$ cat config.mk
export PLATFORM = asap7
export DESIGN_NAME = bmc_decode_ctrl
export DESIGN_NICKNAME = d
export VERILOG_FILES = /design/src/rtl/bmc_pkg.sv /design/src/rtl/bmc_decode_ctrl_interval_timer.sv /design/src/rtl/bmc_decode_ctrl.sv
export SDC_FILE = /design/constraint.sdc
export NUM_CORES = 1
export LEC_CHECK = 0
export ABC_AREA = 1
export BUFFER_PORTS_ARGS = -buffer_cell BUFx3_ASAP7_75t_R
export CAP_MARGIN = 5
export CELL_PAD_IN_SITES_DETAIL_PLACEMENT = 2
export CELL_PAD_IN_SITES_GLOBAL_PLACEMENT = 2
export CORE_UTILIZATION = 38
export CORNER = TC
export CTS_BUF_LIST = BUFx16f_ASAP7_75t_R
export DETAILED_ROUTE_END_ITERATION = 6
export PLACE_DENSITY = 0.78
export SETUP_SLACK_MARGIN = 20.0
export SYNTH_ARGS = -nofsm -noshare
export SYNTH_HDL_FRONTEND = slang
export SYNTH_SLANG_ARGS = --single-unit
$ cat constraint.sdc
# times in ps, capacitances in fF
create_clock -name clock -period 340 [get_ports clock]
set_input_delay 51 -clock clock [delete_from_list [all_inputs] [get_ports clock]]
set_output_delay 51 -clock clock [all_outputs]
set_load 2 [all_outputs]
$ cat src/rtl/bmc_pkg.sv
// -----------------------------------------------------------------------------
// bmc_pkg
// Shared types and default constants for the biphase-mark decode controller.
//   state_t    : lock/framing FSM states (IDLE, SYNC, BIT_START, HALF)
//   iv_class_t : classification of a measured edge interval
//                (NONE, SHORT = half-bit, LONG = full-bit, TIMEOUT)
// Optional feature macro used by the top: BMC_STATS_EN.
// -----------------------------------------------------------------------------
package bmc_pkg;

    typedef enum logic [1:0] {
        IDLE      = 2'd0,
        SYNC      = 2'd1,
        BIT_START = 2'd2,
        HALF      = 2'd3
    } state_t;

    typedef enum logic [1:0] {
        NONE    = 2'd0,
        SHORT   = 2'd1,
        LONG    = 2'd2,
        TIMEOUT = 2'd3
    } iv_class_t;

    localparam int DEF_CNT_W     = 8;
    localparam int DEF_SHORT_MAX = 12;
    localparam int DEF_LONG_MAX  = 24;

endpackage

$ cat src/rtl/bmc_decode_ctrl_interval_timer.sv
// -----------------------------------------------------------------------------
// interval_timer
// Measures the number of cycles between successive edges and classifies each
// interval. Emits a one-cycle strobe with a class on every edge, and on the
// cycle the counter reaches LONG_MAX+1 while the decoder is active (timeout).
// Ports:
//   clock, reset_n : clock, asynchronous active-low reset
//   enable         : low flushes the counter to 0 and suppresses strobes
//   active         : decoder is outside IDLE; timeouts only count when set
//   any_edge       : rising or falling edge seen this cycle
//   iv_class       : class of the interval closed this cycle
//   iv_strobe      : iv_class is valid this cycle
// -----------------------------------------------------------------------------
module interval_timer
    import bmc_pkg::*;
#(
    parameter int CNT_W     = DEF_CNT_W,
    parameter int SHORT_MAX = DEF_SHORT_MAX,
    parameter int LONG_MAX  = DEF_LONG_MAX
) (
    input  logic      clock,
    input  logic      reset_n,
    input  logic      enable,
    input  logic      active,
    input  logic      any_edge,
    output iv_class_t iv_class,
    output logic      iv_strobe
);

    localparam logic [CNT_W-1:0] CNT_SAT     = '1;
    localparam logic [CNT_W-1:0] SHORT_LIM   = CNT_W'(SHORT_MAX);
    localparam logic [CNT_W-1:0] LONG_LIM    = CNT_W'(LONG_MAX);
    localparam logic [CNT_W-1:0] TIMEOUT_LIM = CNT_W'(LONG_MAX + 1);

    logic [CNT_W-1:0] cnt;

    // NOTE: sequential state is written with non-blocking assignments so every
    // flop samples the pre-edge value of its inputs, independent of block order.
    always_ff @(posedge clock or negedge reset_n) begin
        if (!reset_n) begin
            cnt <= '0;
        end else if (!enable) begin
            cnt <= '0;
        end else if (any_edge) begin
            // The edge cycle itself is cycle 1 of the next interval.
            cnt <= CNT_W'(1);
        end else if (cnt != CNT_SAT) begin
            cnt <= cnt + 1'b1;
        end
    end

    // NOTE: every output of a combinational block gets a default first, so no
    // path leaves it unassigned and no latch is inferred.
    always_comb begin
        iv_class  = NONE;
        iv_strobe = 1'b0;
        if (enable) begin
            if (any_edge) begin
                iv_strobe = 1'b1;
                if (cnt == '0) begin
                    iv_class = NONE;        // first edge after flush/reset
                end else if (cnt <= SHORT_LIM) begin
                    iv_class = SHORT;
                end else if (cnt <= LONG_LIM) begin
                    iv_class = LONG;
                end else if (active) begin
                    iv_class = TIMEOUT;     // edge landed on/after the timeout cycle
                end
            end else if (active && cnt == TIMEOUT_LIM) begin
                iv_strobe = 1'b1;
                iv_class  = TIMEOUT;
            end
        end
    end

endmodule

$ cat src/rtl/bmc_decode_ctrl.sv
// -----------------------------------------------------------------------------
// bmc_decode_ctrl
// Biphase-mark decode controller: times intervals between edges, runs the
// lock/framing FSM and presents decoded bits on a one-entry valid/ready
// output register.
// Ports:
//   clock, reset_n     : clock, asynchronous active-low reset
//   enable             : low = synchronous flush to IDLE (clears valid,
//                        locked, overrun and the interval counter)
//   pos_edge, neg_edge : edge pulses from the edge detector (OR-ed)
//   bit_out, bit_valid : decoded bit and its valid flag
//   bit_ready          : consumer accepts bit_out this cycle
//   locked             : bit-boundary alignment established
//   error              : one-cycle pulse on framing error or timeout
//   overrun            : sticky, a decoded bit was dropped
//   err_count          : (only with BMC_STATS_EN) saturating error counter
// Configuration macro: BMC_STATS_EN.
// -----------------------------------------------------------------------------
module bmc_decode_ctrl
    import bmc_pkg::*;
#(
    parameter int CNT_W     = DEF_CNT_W,
    parameter int SHORT_MAX = DEF_SHORT_MAX,
    parameter int LONG_MAX  = DEF_LONG_MAX
) (
    input  logic        clock,
    input  logic        reset_n,
    input  logic        enable,
    input  logic        pos_edge,
    input  logic        neg_edge,
    output logic        bit_out,
    output logic        bit_valid,
    input  logic        bit_ready,
    output logic        locked,
    output logic        error,
    output logic        overrun
`ifdef BMC_STATS_EN
    ,
    output logic [15:0] err_count
`endif
);

    state_t    state, state_n;
    iv_class_t iv_class;
    logic      iv_strobe;
    logic      locked_n;
    logic      error_n;
    logic      emit;
    logic      emit_bit;

    interval_timer #(
        .CNT_W     (CNT_W),
        .SHORT_MAX (SHORT_MAX),
        .LONG_MAX  (LONG_MAX)
    ) u_timer (
        .clock     (clock),
        .reset_n   (reset_n),
        .enable    (enable),
        .active    (state != IDLE),
        .any_edge  (pos_edge | neg_edge),
        .iv_class  (iv_class),
        .iv_strobe (iv_strobe)
    );

    // FSM state and status flags.
    always_ff @(posedge clock or negedge reset_n) begin
        if (!reset_n) begin
            state  <= IDLE;
            locked <= 1'b0;
            error  <= 1'b0;
        end else if (!enable) begin
            state  <= IDLE;
            locked <= 1'b0;
            error  <= 1'b0;
        end else begin
            state  <= state_n;
            locked <= locked_n;
            error  <= error_n;
        end
    end

    // Next-state logic and bit emission.
    always_comb begin
        state_n  = state;
        locked_n = locked;
        error_n  = 1'b0;
        emit     = 1'b0;
        emit_bit = 1'b0;
        if (iv_strobe) begin
            if (iv_class == TIMEOUT) begin
                state_n  = IDLE;
                locked_n = 1'b0;
                error_n  = 1'b1;
            end else begin
                case (state)
                    IDLE: state_n = SYNC;
                    SYNC: begin
                        // A full-bit interval can only span a bit cell, so it
                        // marks a bit boundary; half-bit intervals are ambiguous.
                        if (iv_class == LONG) begin
                            state_n  = BIT_START;
                            locked_n = 1'b1;
                        end
                    end
                    BIT_START: begin
                        if (iv_class == LONG) begin
                            emit     = 1'b1;
                            emit_bit = 1'b0;
                        end else if (iv_class == SHORT) begin
                            state_n = HALF;
                        end
                    end
                    HALF: begin
                        if (iv_class == SHORT) begin
                            emit     = 1'b1;
                            emit_bit = 1'b1;
                            state_n  = BIT_START;
                        end else if (iv_class == LONG) begin
                            // Mid-cell transition followed by a full cell:
                            // alignment is lost, re-acquire from SYNC.
                            state_n  = SYNC;
                            locked_n = 1'b0;
                            error_n  = 1'b1;
                        end
                    end
                    default: state_n = IDLE;
                endcase
            end
        end
    end

    // One-entry output register. A new bit replaces the held one only when
    // the held one is being accepted in the same cycle; otherwise it is lost.
    always_ff @(posedge clock or negedge reset_n) begin
        if (!reset_n) begin
            bit_out   <= 1'b0;
            bit_valid <= 1'b0;
            overrun   <= 1'b0;
        end else if (!enable) begin
            bit_out   <= 1'b0;
            bit_valid <= 1'b0;
            overrun   <= 1'b0;
        end else if (emit) begin
            if (!bit_valid || bit_ready) begin
                bit_out   <= emit_bit;
                bit_valid <= 1'b1;
            end else begin
                overrun <= 1'b1;
            end
        end else if (bit_ready) begin
            bit_valid <= 1'b0;
        end
    end

`ifdef BMC_STATS_EN
    always_ff @(posedge clock or negedge reset_n) begin
        if (!reset_n) begin
            err_count <= '0;
        end else if (!enable) begin
            err_count <= '0;
        end else if (error_n && err_count != 16'hFFFF) begin
            err_count <= err_count + 16'd1;
        end
    end
`endif

endmodule

# Word level (Yosys, flattened, before mapping)

Cells that the tools add are included.

Output and inout bits: 5
Register bits: 15
Logic and storage cells: 96

Add/subtract/negate cells: 1
Equal/unequal tests: 22
Bitwise logic cells: 1
Magnitude comparators: 2
Muxes and demuxes: 52
Reduce and logical (&&, ||, !) cells: 11

Operator list:

| kind                | number |
|---|---|
| $mux 1              | 31 |
| $mux 2              | 15 |
| $mux 8              | 3 |
| $ne 4x4->1 const B  | 5 |
| $reduce_and 5->1    | 2 |
| $add 8x1->8 const B | 1 |
| $eq 2x2->1 const B  | 4 |
| $eq 8x5->1 const B  | 1 |
| $le 8x4->1 const B  | 1 |
| $le 8x5->1 const B  | 1 |
| $logic_not 8->1     | 1 |
| $ne 8x8->1 const B  | 1 |
| $pmux 2 s4          | 1 |
| $ne 2x1->1 const B  | 3 |
| $ne 3x1->1 const B  | 2 |
| $reduce_and 2->1    | 3 |
| $ne 5x5->1 const B  | 1 |
| $eq 2x1->1 const B  | 2 |
| $ne 4x1->1 const B  | 1 |
| $pmux 1 s2          | 2 |
| $ne 3x2->1 const B  | 1 |
| $logic_not 2->1     | 1 |
| $ne 2x2->1 const B  | 1 |
| $reduce_bool 2->1   | 1 |
| 4 further kinds     | 4 |

# Longest topological paths before layout

Gate-level depths: netlist of run 1.

Depth after elaboration: 15
Gate-level depth with buffers: 11

# Hierarchy

Synthesis of run 1 repeated with hierarchy kept, for this count alone.

Cells, all modules: 141
Area total of the unflattened synthesis: 18.385 sq um

Modules (own cells, without submodules):

| module          | cells each | times used | area each (sq um) | seq. area each (sq um) |
|---|---|---|---|---|
| interval_timer  | 70         | 1          | 9.404             | 3.033 |
| bmc_decode_ctrl | 71         | 1          | 8.981             | 2.654 |

# Worst setup path before layout of run 1

OpenSTA, ideal clock, no wires.

Kind: register -> register
Start point: register state[1]
End point: register bit_out
Data required time: 313.1 ps
Path slack: 36.8 ps
Data arrival time: 276.2 ps
Stages on the path, launching flop included: 11
Clock period less this slack: 303.2 ps
Path through: DFFASRHQNx1 -> AND2x4 -> NOR2x2 -> NAND3x1 -> AOI21x1 -> OAI21x1 -> INVx2 -> NOR2x1 -> AOI21x1 -> AOI21x1 -> OAI21x1

Longest elaborated chain between the ends: 15
Elaborated cells between the ends (all ways): 30
Those cells by class: eq/ne (6); mux (21); reduce/logical (3)

Ends and longest elaborated chain:

| item                     | RTL line                             | source |
|---|---|---|
| start: declaration       | bmc_decode_ctrl.sv:43                | `state_t state, state_n;` |
| start signal: assignment | bmc_decode_ctrl.sv:76                | `state <= state_n;` |
| $reduce_bool 2->1        | bmc_decode_ctrl.sv:59                | `.active (state != IDLE),` |
| $mux 2                   | bmc_decode_ctrl_interval_timer.sv:66 | `end else if (active) begin` |
| $mux 2                   | bmc_decode_ctrl_interval_timer.sv:64 | `end else if (cnt <= LONG_LIM) begin` |
| $mux 2                   | bmc_decode_ctrl_interval_timer.sv:62 | `end else if (cnt <= SHORT_LIM) begin` |
| $mux 2                   | bmc_decode_ctrl_interval_timer.sv:60 | `if (cnt == '0) begin` |
| $mux 2                   | bmc_decode_ctrl_interval_timer.sv:58 | `if (any_edge) begin` |
| $mux 2                   | bmc_decode_ctrl_interval_timer.sv:57 | `if (enable) begin` |
| $eq 2x1->1               | bmc_decode_ctrl.sv:114               | `if (iv_class == SHORT) begin` |
| $mux 1                   | bmc_decode_ctrl.sv:114               |  |
| $mux 1                   | n/a                                  |  |
| $mux 1                   | bmc_decode_ctrl.sv:90                | `if (iv_class == TIMEOUT) begin` |
| $mux 1                   | bmc_decode_ctrl.sv:89                | `if (iv_strobe) begin` |
| $mux 1                   | bmc_decode_ctrl.sv:144               | `if (!bit_valid \|\| bit_ready) begin` |
| $mux 1                   | bmc_decode_ctrl.sv:143               | `end else if (emit) begin` |
| $mux 1                   | bmc_decode_ctrl.sv:139               | `end else if (!enable) begin` |
| end signal: assignment   | bmc_decode_ctrl.sv:145               | `bit_out <= emit_bit;` |
| end: declaration         | bmc_decode_ctrl.sv:31                | `output logic bit_out,` |

Parallel ways exist; a longest one is shown, timed or not. The select of a mux whose other input is x is not followed.
A chain may end at the register's enable or synchronous reset.

# Worst setup path in the final report of run 1

Start point: register u_timer.cnt[1]
End point: register bit_out

Longest elaborated chain between the ends: 14
Elaborated cells between the ends (all ways): 30
Those cells by class: order compare (2); eq/ne (5); mux (20); reduce/logical (3)

Ends and longest elaborated chain:

| item                     | RTL line                             | source |
|---|---|---|
| start: declaration       | bmc_decode_ctrl_interval_timer.sv:35 | `logic [CNT_W-1:0] cnt;` |
| start signal: assignment | bmc_decode_ctrl_interval_timer.sv:48 | `cnt <= cnt + 1'b1;` |
| $le 8x5->1               | bmc_decode_ctrl_interval_timer.sv:64 |  |
| $mux 2                   | bmc_decode_ctrl_interval_timer.sv:64 |  |
| $mux 2                   | bmc_decode_ctrl_interval_timer.sv:62 |  |
| $mux 2                   | bmc_decode_ctrl_interval_timer.sv:60 |  |
| $mux 2                   | bmc_decode_ctrl_interval_timer.sv:58 |  |
| $mux 2                   | bmc_decode_ctrl_interval_timer.sv:57 |  |
| $eq 2x1->1               | bmc_decode_ctrl.sv:114               |  |
| $mux 1                   | bmc_decode_ctrl.sv:114               |  |
| $mux 1                   | n/a                                  |  |
| $mux 1                   | bmc_decode_ctrl.sv:90                |  |
| $mux 1                   | bmc_decode_ctrl.sv:89                |  |
| $mux 1                   | bmc_decode_ctrl.sv:144               |  |
| $mux 1                   | bmc_decode_ctrl.sv:143               |  |
| $mux 1                   | bmc_decode_ctrl.sv:139               |  |

Parallel ways exist; a longest one is shown, timed or not. The select of a mux whose other input is x is not followed.

==> results of run 1 <==
## per-stage QoR
step | power [mW] | cells | area (um^2) | worst slack (ps)
after CTS | 0.1955 | 202 | 19.93 | 22.86
after floorplan | 0.09499 | 139 | 16.45 | 36.83
final | 0.1983 | 211 | 20.73 | 27.79
after global placement | 0.1086 | 197 | 18.78 | 22.12
after global routing | 0.2053 | 211 | 20.73 | 16.25
after detailed placement | 0.1096 | 197 | 18.78 | 19.98
## where the power goes
| part | total [mW] | leakage, nW | internal [mW] | switching (mW) |
|---|---|---|---|---|
| logic | 0.0721 | 12.8 | 0.0283 | 0.0439 |
| registers | 0.0421 | 2.19 | 0.0386 | 0.00344 |
| clock network | 0.0841 | 1.56 | 0.0615 | 0.0226 |
| total | 0.198 | 16.6 | 0.128 | 0.0699 |
## cell families (layout without fill, tap and decap cells)
group | count (synthesis) | in the layout
compound gates | 32 | 32
xor+xnor | 1 | 1
buf+inv | 28 | 54
flops | 15 | 15
other cells | 1 | 15
simple gates | 48 | 48
## state kept, by name (all words and copies together) (netlist names)
signal       count
u_timer.cnt      8
bit_valid        1
error            1
bit_out          1
locked           1
overrun          1
state            2
## per-layer routing
metal	vias up	GRT usage [%]	part of all wire (%)
M5	0	1.890	1.6
M3	45	12.64	51
M2	675	14.92	39
M1	465	-	-
M4	7	2.041	7.6
M7	-	0	0
M6	0	0	0
## worst max-delay path: cells and delay by family, from the launching register on
family | cells | cell delay [ps]
and+or+nand+nor | 4 | 101
AOI/OAI and AO/OA | 4 | 71
buffers and inverters | 2 | 41
DFF | 1 | 74
## layout make-up
| class | instances | area (um^2) |
|---|---|---|
| Sequential cell | 15 | 5.686 |
| Tap cell | 46 | 1.341 |
| Clock inverter | 1 | 0.04374 |
| Clock buffer | 3 | 0.9623 |
| Tie cell | 15 | 0.6561 |
| Timing Repair Buffer | 23 | 2.070 |
| Multi-Input combinational cell | 81 | 8.733 |
| Fill cell | 276 | 19.17 |
| Inverter | 27 | 1.239 |
## repair_timing
action                     in CTS  in global routing
setup buffers                   1                  9
resized for setup               0                  1
pin swaps                       0                  8
setup endpoints to repair       1                  6
## cells in the mapped netlist
| cell type | n |
|---|---|
| DFFASRHQNx1 | 15 |
| AND4x1 | 1 |
| OR5x1 | 1 |
| INVx1 | 23 |
| OAI21x1 | 10 |
| AND2x4 | 2 |
| XOR2x2 | 1 |
| NAND3x1 | 3 |
| OA211x2 | 2 |
| AO21x1 | 4 |
| AND2x2 | 5 |
| OR4x1 | 1 |
| NOR3x1 | 2 |
| NOR2x1 | 11 |
| INVx2 | 4 |
| AND3x1 | 5 |
| OR3x1 | 2 |
| OA21x2 | 4 |
| BUFx6f | 1 |
| NOR2x2 | 2 |
| OAI22x1 | 1 |
| AOI21x1 | 10 |
| NAND2x1 | 12 |
| TIEHIx1 | 1 |
| AOI211x1 | 1 |
| NAND2x2 | 1 |
## worst paths after layout
| kind | startpoint | endpoint | slack (ps) | cells after the start |
|---|---|---|---|---|
| worst max-delay path | u_timer.cnt[1]$_DFFE_PN0P_ | bit_out$_DFFE_PN0P_ | 28 | 10 |
| worst min-delay path | reset_n | u_timer.cnt[1]$_DFFE_PN0P_ | 17 | 1 |
| worst max register to register | u_timer.cnt[1]$_DFFE_PN0P_ | bit_out$_DFFE_PN0P_ | 28 | 10 |
| worst min register to register | bit_out$_DFFE_PN0P_ | bit_out$_DFFE_PN0P_ | 57 | 1 |
| max in group asynchronous | reset_n | overrun$_DFFE_PN0P_ | 311 | 1 |
| min in group clock | enable | bit_out$_DFFE_PN0P_ | 45 | 3 |
==> out/metrics.yaml, run 1 <==
dr.pass1.iters: 2
drc: 0
postLayoutCoreUtil_pct: 51.95
cts_tree: "done"
slew_headroom_pct: 79.01
synthDistinctLibCells: 26
synthXorXnorAreaFrac_pct: 1.013
via_per_inst: 5.649
crit_arrival_ps: 327
yosysWarnings: 1
m2_length_um: 146
post_synth.cell_area_avg_um2: 0.1267
crit_type: "register to register"
synth_comb_area_leader: "simple AND/OR/NAND/NOR gates"
finClkSkew_ps: 1.487
vdd_drop_max_mv: 3.571
p_per_area_nw_per_um2: 9566
synth.top_cell.area_share_pct: 35.91
dieArea_um2: 71.49
max_cap_viol_count: 0
endpoint_kind: "register"
outcome: "complete, no violations"
grt_max_degree: 16
ctsLongestPathBuffers: 2
initial_utilization_pct: 39.68
finalCriticalPeriod_ps: 312.2
die_w_um: 8.455
syn_to_final_growth_pct: 30.94
wl_m3_um: 189
vias: 1192
synth_compound_area_share_pct: 23.02
worstPathMaxFanout: 5
max_freq_mhz: 3203
synth_seq_cells: 15
setup.worst_path.start_class: "register"
route.m4.wl_um: 28
synth_top_area_cell: "DFFASRHQNx1"
timing.critical_path.cells: "NAND2x2 > INVx2 > AND2x4 > AOI21x1 > AOI21x1 > OAI21x1 > BUFx3 > NAND3x1 > OR4x1 > OAI21x1"
setup_violations: 0
hpwl_um: 263
gr-total-overflow: 0
setup_tns_ps: 0
grt_pass1_wl_um: 556
htreeDepth: 1
num_rows: 23
cpMaxStageDelayCell: "DFFASRHQNx1"
postSynthCellCount: 125
holdBufCountCts: 0
timing_hold_violations_final: 0
max_stage_delay_ps: 74
grt_usage_pct: 6.457
die_y_um: 8.455
ys_seq_area_share_pct: 35.91
layout_commonest_cell: "INVx1"
fin_nets: 172
p_leak_nw: 16.55
cts_sinks: 15
io_buffers: 10
maxSlewViolCount: 0
rsz0062_at_grt: "true"
diodes: 0
ys_top_cells_by_area: "DFFASRHQNx1, AOI21x1, OAI21x1"
gp_congestion: 0.4899
finalCritPeriodShare_pct: 91.83
antenna_left: 0
core_area_um2: 39.91
worstPathRequired_ps: 355
insertion_delay_ps: 36
holdWs_ps: 16.80
synth-simple-area-share_pct: 31.03
grt_pass1_vias: 1142
tightest_slew_ps: 67.18
worstHoldPathType: "input port to async pin"
cts-root-buf: "BUFx16f"
synth-adder-area-share_pct: 0
final_cell_mix: "INVx1, BUFx3, DFFASRHQNx1, TIEHIx1, NAND2x1"
cts_buffers: 3
layout-drive-gt1-share_pct: 29.09
routedWlPerCell_um: 1.754
ioPinCount: 11
drt_iter0_markers: 27
drt_wl_total_um: 370
path_clk_slew_ps: 9
syn_area_um2: 15.83
Note: power is estimated with default switching activity, not from simulation.
==> run 2, diff against run 1 <==
--- a/config.mk
+++ b/config.mk
@@ -5,16 +5,17 @@
 export SDC_FILE = /design/constraint.sdc
 export NUM_CORES = 1
 export LEC_CHECK = 0
-export ABC_AREA = 1
+export ABC_AREA = 0
 export BUFFER_PORTS_ARGS = -buffer_cell BUFx3_ASAP7_75t_R
 export CAP_MARGIN = 5
 export CELL_PAD_IN_SITES_DETAIL_PLACEMENT = 2
 export CELL_PAD_IN_SITES_GLOBAL_PLACEMENT = 2
-export CORE_UTILIZATION = 38
+export CORE_MARGIN = 1.2
+export CORE_UTILIZATION = 41
 export CORNER = TC
-export CTS_BUF_LIST = BUFx16f_ASAP7_75t_R
+export CTS_BUF_LIST = BUFx4_ASAP7_75t_R
 export DETAILED_ROUTE_END_ITERATION = 6
-export PLACE_DENSITY = 0.78
+export PLACE_DENSITY = 0.82
 export SETUP_SLACK_MARGIN = 20.0
 export SYNTH_ARGS = -nofsm -noshare
 export SYNTH_HDL_FRONTEND = slang
==> out/metrics.yaml, run 2 <==
finalCriticalPeriod_ps: 309.7  # -2.554 ps
setup_violations: 0  # unchanged
cts-root-buf: "BUFx4"
fin_area_um2: 19.41  # -6.4%
antenna_left: 0  # unchanged
die_w_um: 8.722  # +3.2%
r2r_start: "u_timer.cnt[7]$_DFFE_PN0P_"
grt_pass1_wl_um: 555  # -0.18%
synth_top_area_cell: "DFFASRHQNx1"
dr.pass1.iters: 4  # +2
r2r_end: "state[0]$_DFFE_PN0P_"
cts_tree: "done"
gr-total-overflow: 0  # unchanged
synth.top_cell.area_share_pct: 34.70  # -1.2 points
synth_most_common_cell: "INVx1"
m2_length_um: 128  # -12%
finalCritPeriodShare_pct: 91.08  # -0.75 points
rr_worst_depth: 6  # -4
crit_type: "register to register"
max_stage_delay_ps: 86  # +11 ps
grt_usage_pct: 5.613  # -0.84 points
largestRegisters: "u_timer.cnt x8, state x2"
timing_hold_violations_final: 0  # unchanged
fin_nets: 156  # -9.3%
max_freq_mhz: 3229  # +0.82%
vias: 1174  # -1.5%
timing.critical_path.cells: "NAND3x1 > NOR3x1 > OR4x2 > OA211x2 > AO221x1 > OA21x2"
worstHoldPathType: "input port to async pin"
finClkSkew_ps: 2.446  # +0.9590 ps
die_y_um: 8.722  # +3.2%
rsz0062_at_grt: "false"
drc: 0  # unchanged
largest_reg_flops: 8  # unchanged
drt_iter0_markers: 22  # -19%
tightest_slew_ps: 65.70  # -1.485 ps
p_sw_mw: 0.05365  # -23%
synthDistinctLibCells: 34  # +31%
route.m4.wl_um: 12  # -57%
yosysWarnings: 1  # unchanged
final_cell_mix: "INVx1, BUFx3, DFFASRHQNx1, TIEHIx1"
hpwl_um: 266.6  # +1.4%
clockPowerShare_pct: 26.4  # -16 points
dp_slack_ps: 32.59  # +12.60 ps
insertion_delay_ps: 51  # +14 ps
internal-power_mw: 0.07891  # -39%
postSynthCellCount: 120  # -4.0%
combPwrFrac_pct: 37.4  # +1.0 points
dieArea_um2: 76.07  # +6.4%
synth-main-ff-cell: "DFFASRHQNx1"
p_per_area_nw_per_um2: 6832  # -29%
maxSlewViolCount: 0  # unchanged
layout_setup_ws_ps: 30.34  # +2.554 ps
setup.worst_path.start_class: "register"
grt_max_degree: 16  # unchanged
endpoint_kind: "register"
crit_arrival_ps: 356  # +29 ps
yosys-top-cells-count: "INVx1, DFFASRHQNx1, AND2x2, NOR2x1, OA211x2"
diodes: 0  # unchanged
cts_buffers: 3  # unchanged
async_flop_share_pct: 100.0  # unchanged
num_rows: 22  # -4.3%
max_cap_viol_count: 0  # unchanged
layout-drive-gt1-share_pct: 34.90  # +5.8 points
ioPinCount: 11  # unchanged
grt_pass1_vias: 1236  # +8.2%
gp_congestion: 0.4890  # -0.18%
syn_to_final_growth_pct: 18.42
regToRegSetupSlack_ps: 30  # +3 ps
wl_m3_um: 188  # -0.53%
path_clk_slew_ps: 20  # +11 ps
postPlaceCellArea_um2: 18.79  # about the same
syn_area_um2: 16.39  # +3.5%
post_synth.cell_area_avg_um2: 0.1366  # +7.8%
worstPathRequired_ps: 386  # +31 ps
ys_seq_area_share_pct: 34.70  # -1.2 points
power_frac_seq_pct: 36.2  # +15 points
core_area_um2: 37.21  # -6.8%
setup_tns_ps: 0  # unchanged
p_leak_nw: 14.77  # -11%
via_per_inst: 6.083  # +7.7%
routedWlPerCell_um: 1.746  # -0.42%
cpMaxStageDelayCell: "DFFASRHQNx1"
initial_utilization_pct: 44.04  # +4.4 points
top_register: "u_timer.cnt"
io_buffers: 10  # unchanged
worstPathMaxFanout: 7  # +2
htreeDepth: 1  # unchanged
synth_seq_cells: 15  # unchanged
drt_wl_total_um: 337  # -8.9%
ctsLongestPathBuffers: 2  # unchanged
cts_sinks: 15  # unchanged
slew_headroom_pct: 79.47  # +0.46 points
vdd_drop_max_mv: 2.024  # -43%
outcome: "complete, no violations"
ys_top_cells_by_area: "DFFASRHQNx1, OA211x2, AND2x2"
switching_share_pct: 40.47  # +5.2 points
run 2: changes by cell type after synthesis, sizes merged, moves of 4 or more:
cell   before  now
INV        27   16
NAND2      13    3
AOI21      10    3
OAI21      10    4
BUF         1    6
OA211       2    7
NOR2       13    9
OR4         1    5
run 2: worst max-delay path by stage:
stage | from | end
final | u_timer.cnt[7]$_DFFE_PN0P_ | state[0]$_DFFE_PN0P_
after global routing | u_timer.cnt[1]$_DFFE_PN0P_ | u_timer.cnt[3]$_DFFE_PN0P_
after CTS | u_timer.cnt[6]$_DFFE_PN0P_ | state[0]$_DFFE_PN0P_
after detailed placement | u_timer.cnt[6]$_DFFE_PN0P_ | state[0]$_DFFE_PN0P_
after global placement | u_timer.cnt[0]$_DFFE_PN0P_ | u_timer.cnt[3]$_DFFE_PN0P_
after floorplan | u_timer.cnt[6]$_DFFE_PN0P_ | state[0]$_DFFE_PN0P_
run 2: per-stage QoR:
stage | total power, mW | cells | utilization, % | hold WS, ps
finish | 0.1326 | 193 | 52.16 | 11.56
global route | 0.1388 | 193 | 52.16 | 12.87
CTS | 0.1336 | 191 | 51.69 | 12.46
detailed placement | 0.09834 | 186 | 50.51 | 54.68
global placement | 0.09716 | 186 | 50.51 | 53.85
floorplan | 0.08875 | 134 | - | 29.84
run 2: worst max-delay path: cells and delay by family (launching register included):
family | cells | cell delay [ps]
and+or+nand+nor | 3 | 128
AOI/OAI and AO/OA | 3 | 91
DFF | 1 | 86
run 2: cell families after synthesis:
logic type / count (synthesis) / share of synthesized area, %
buf+inv: 22 / 8.630
compound gates: 33 / 24.64
other cells: 1 / 0.2669
simple gates: 46 / 28.74
xor+xnor: 3 / 3.025
flops: 15 / 34.70
run 2: layer usage:
layer / track usage [%] / vias to the layer above / part of all wire [%]
M7: 0 / - / 0
M6: 0 / 0 / 0
M5: 1.717 / 0 / 2.4
M4: 1.331 / 11 / 3.6
M3: 13.26 / 36 / 56
M2: 10.55 / 664 / 38
M1: - / 463 / -
run 2: layout make-up:
| class | count | area [um^2] |
|---|---|---|
| repair buffers | 17 | 1.473 |
| tie cells | 15 | 0.6561 |
| inverters | 16 | 0.6998 |
| well taps | 44 | 1.283 |
| clock buffers | 3 | 0.3062 |
| clock inverters | 1 | 0.05832 |
| fillers | 263 | 17.80 |
| multi-input cells | 82 | 9.244 |
| flip-flops and latches | 15 | 5.686 |
run 2: power by group through the flow:
| stage | Sequential, mW | Clock, mW | Combinational, mW |
|---|---|---|---|
| floorplan | 0.0472 | 0 | 0.0415 |
| global placement | 0.0492 | 0 | 0.0479 |
| detailed placement | 0.0491 | 0 | 0.0493 |
| CTS | 0.0481 | 0.0357 | 0.0498 |
| global route | 0.0490 | 0.0372 | 0.0526 |
| finish | 0.0480 | 0.0349 | 0.0496 |
run 2: timing repair:
action                                 in CTS  in global routing
setup endpoints to repair                   0                  1
endpoints found under the hold margin      15                  0
setup buffers                               0                  2
resized for setup                           0                  0
hold buffers                                1                  0
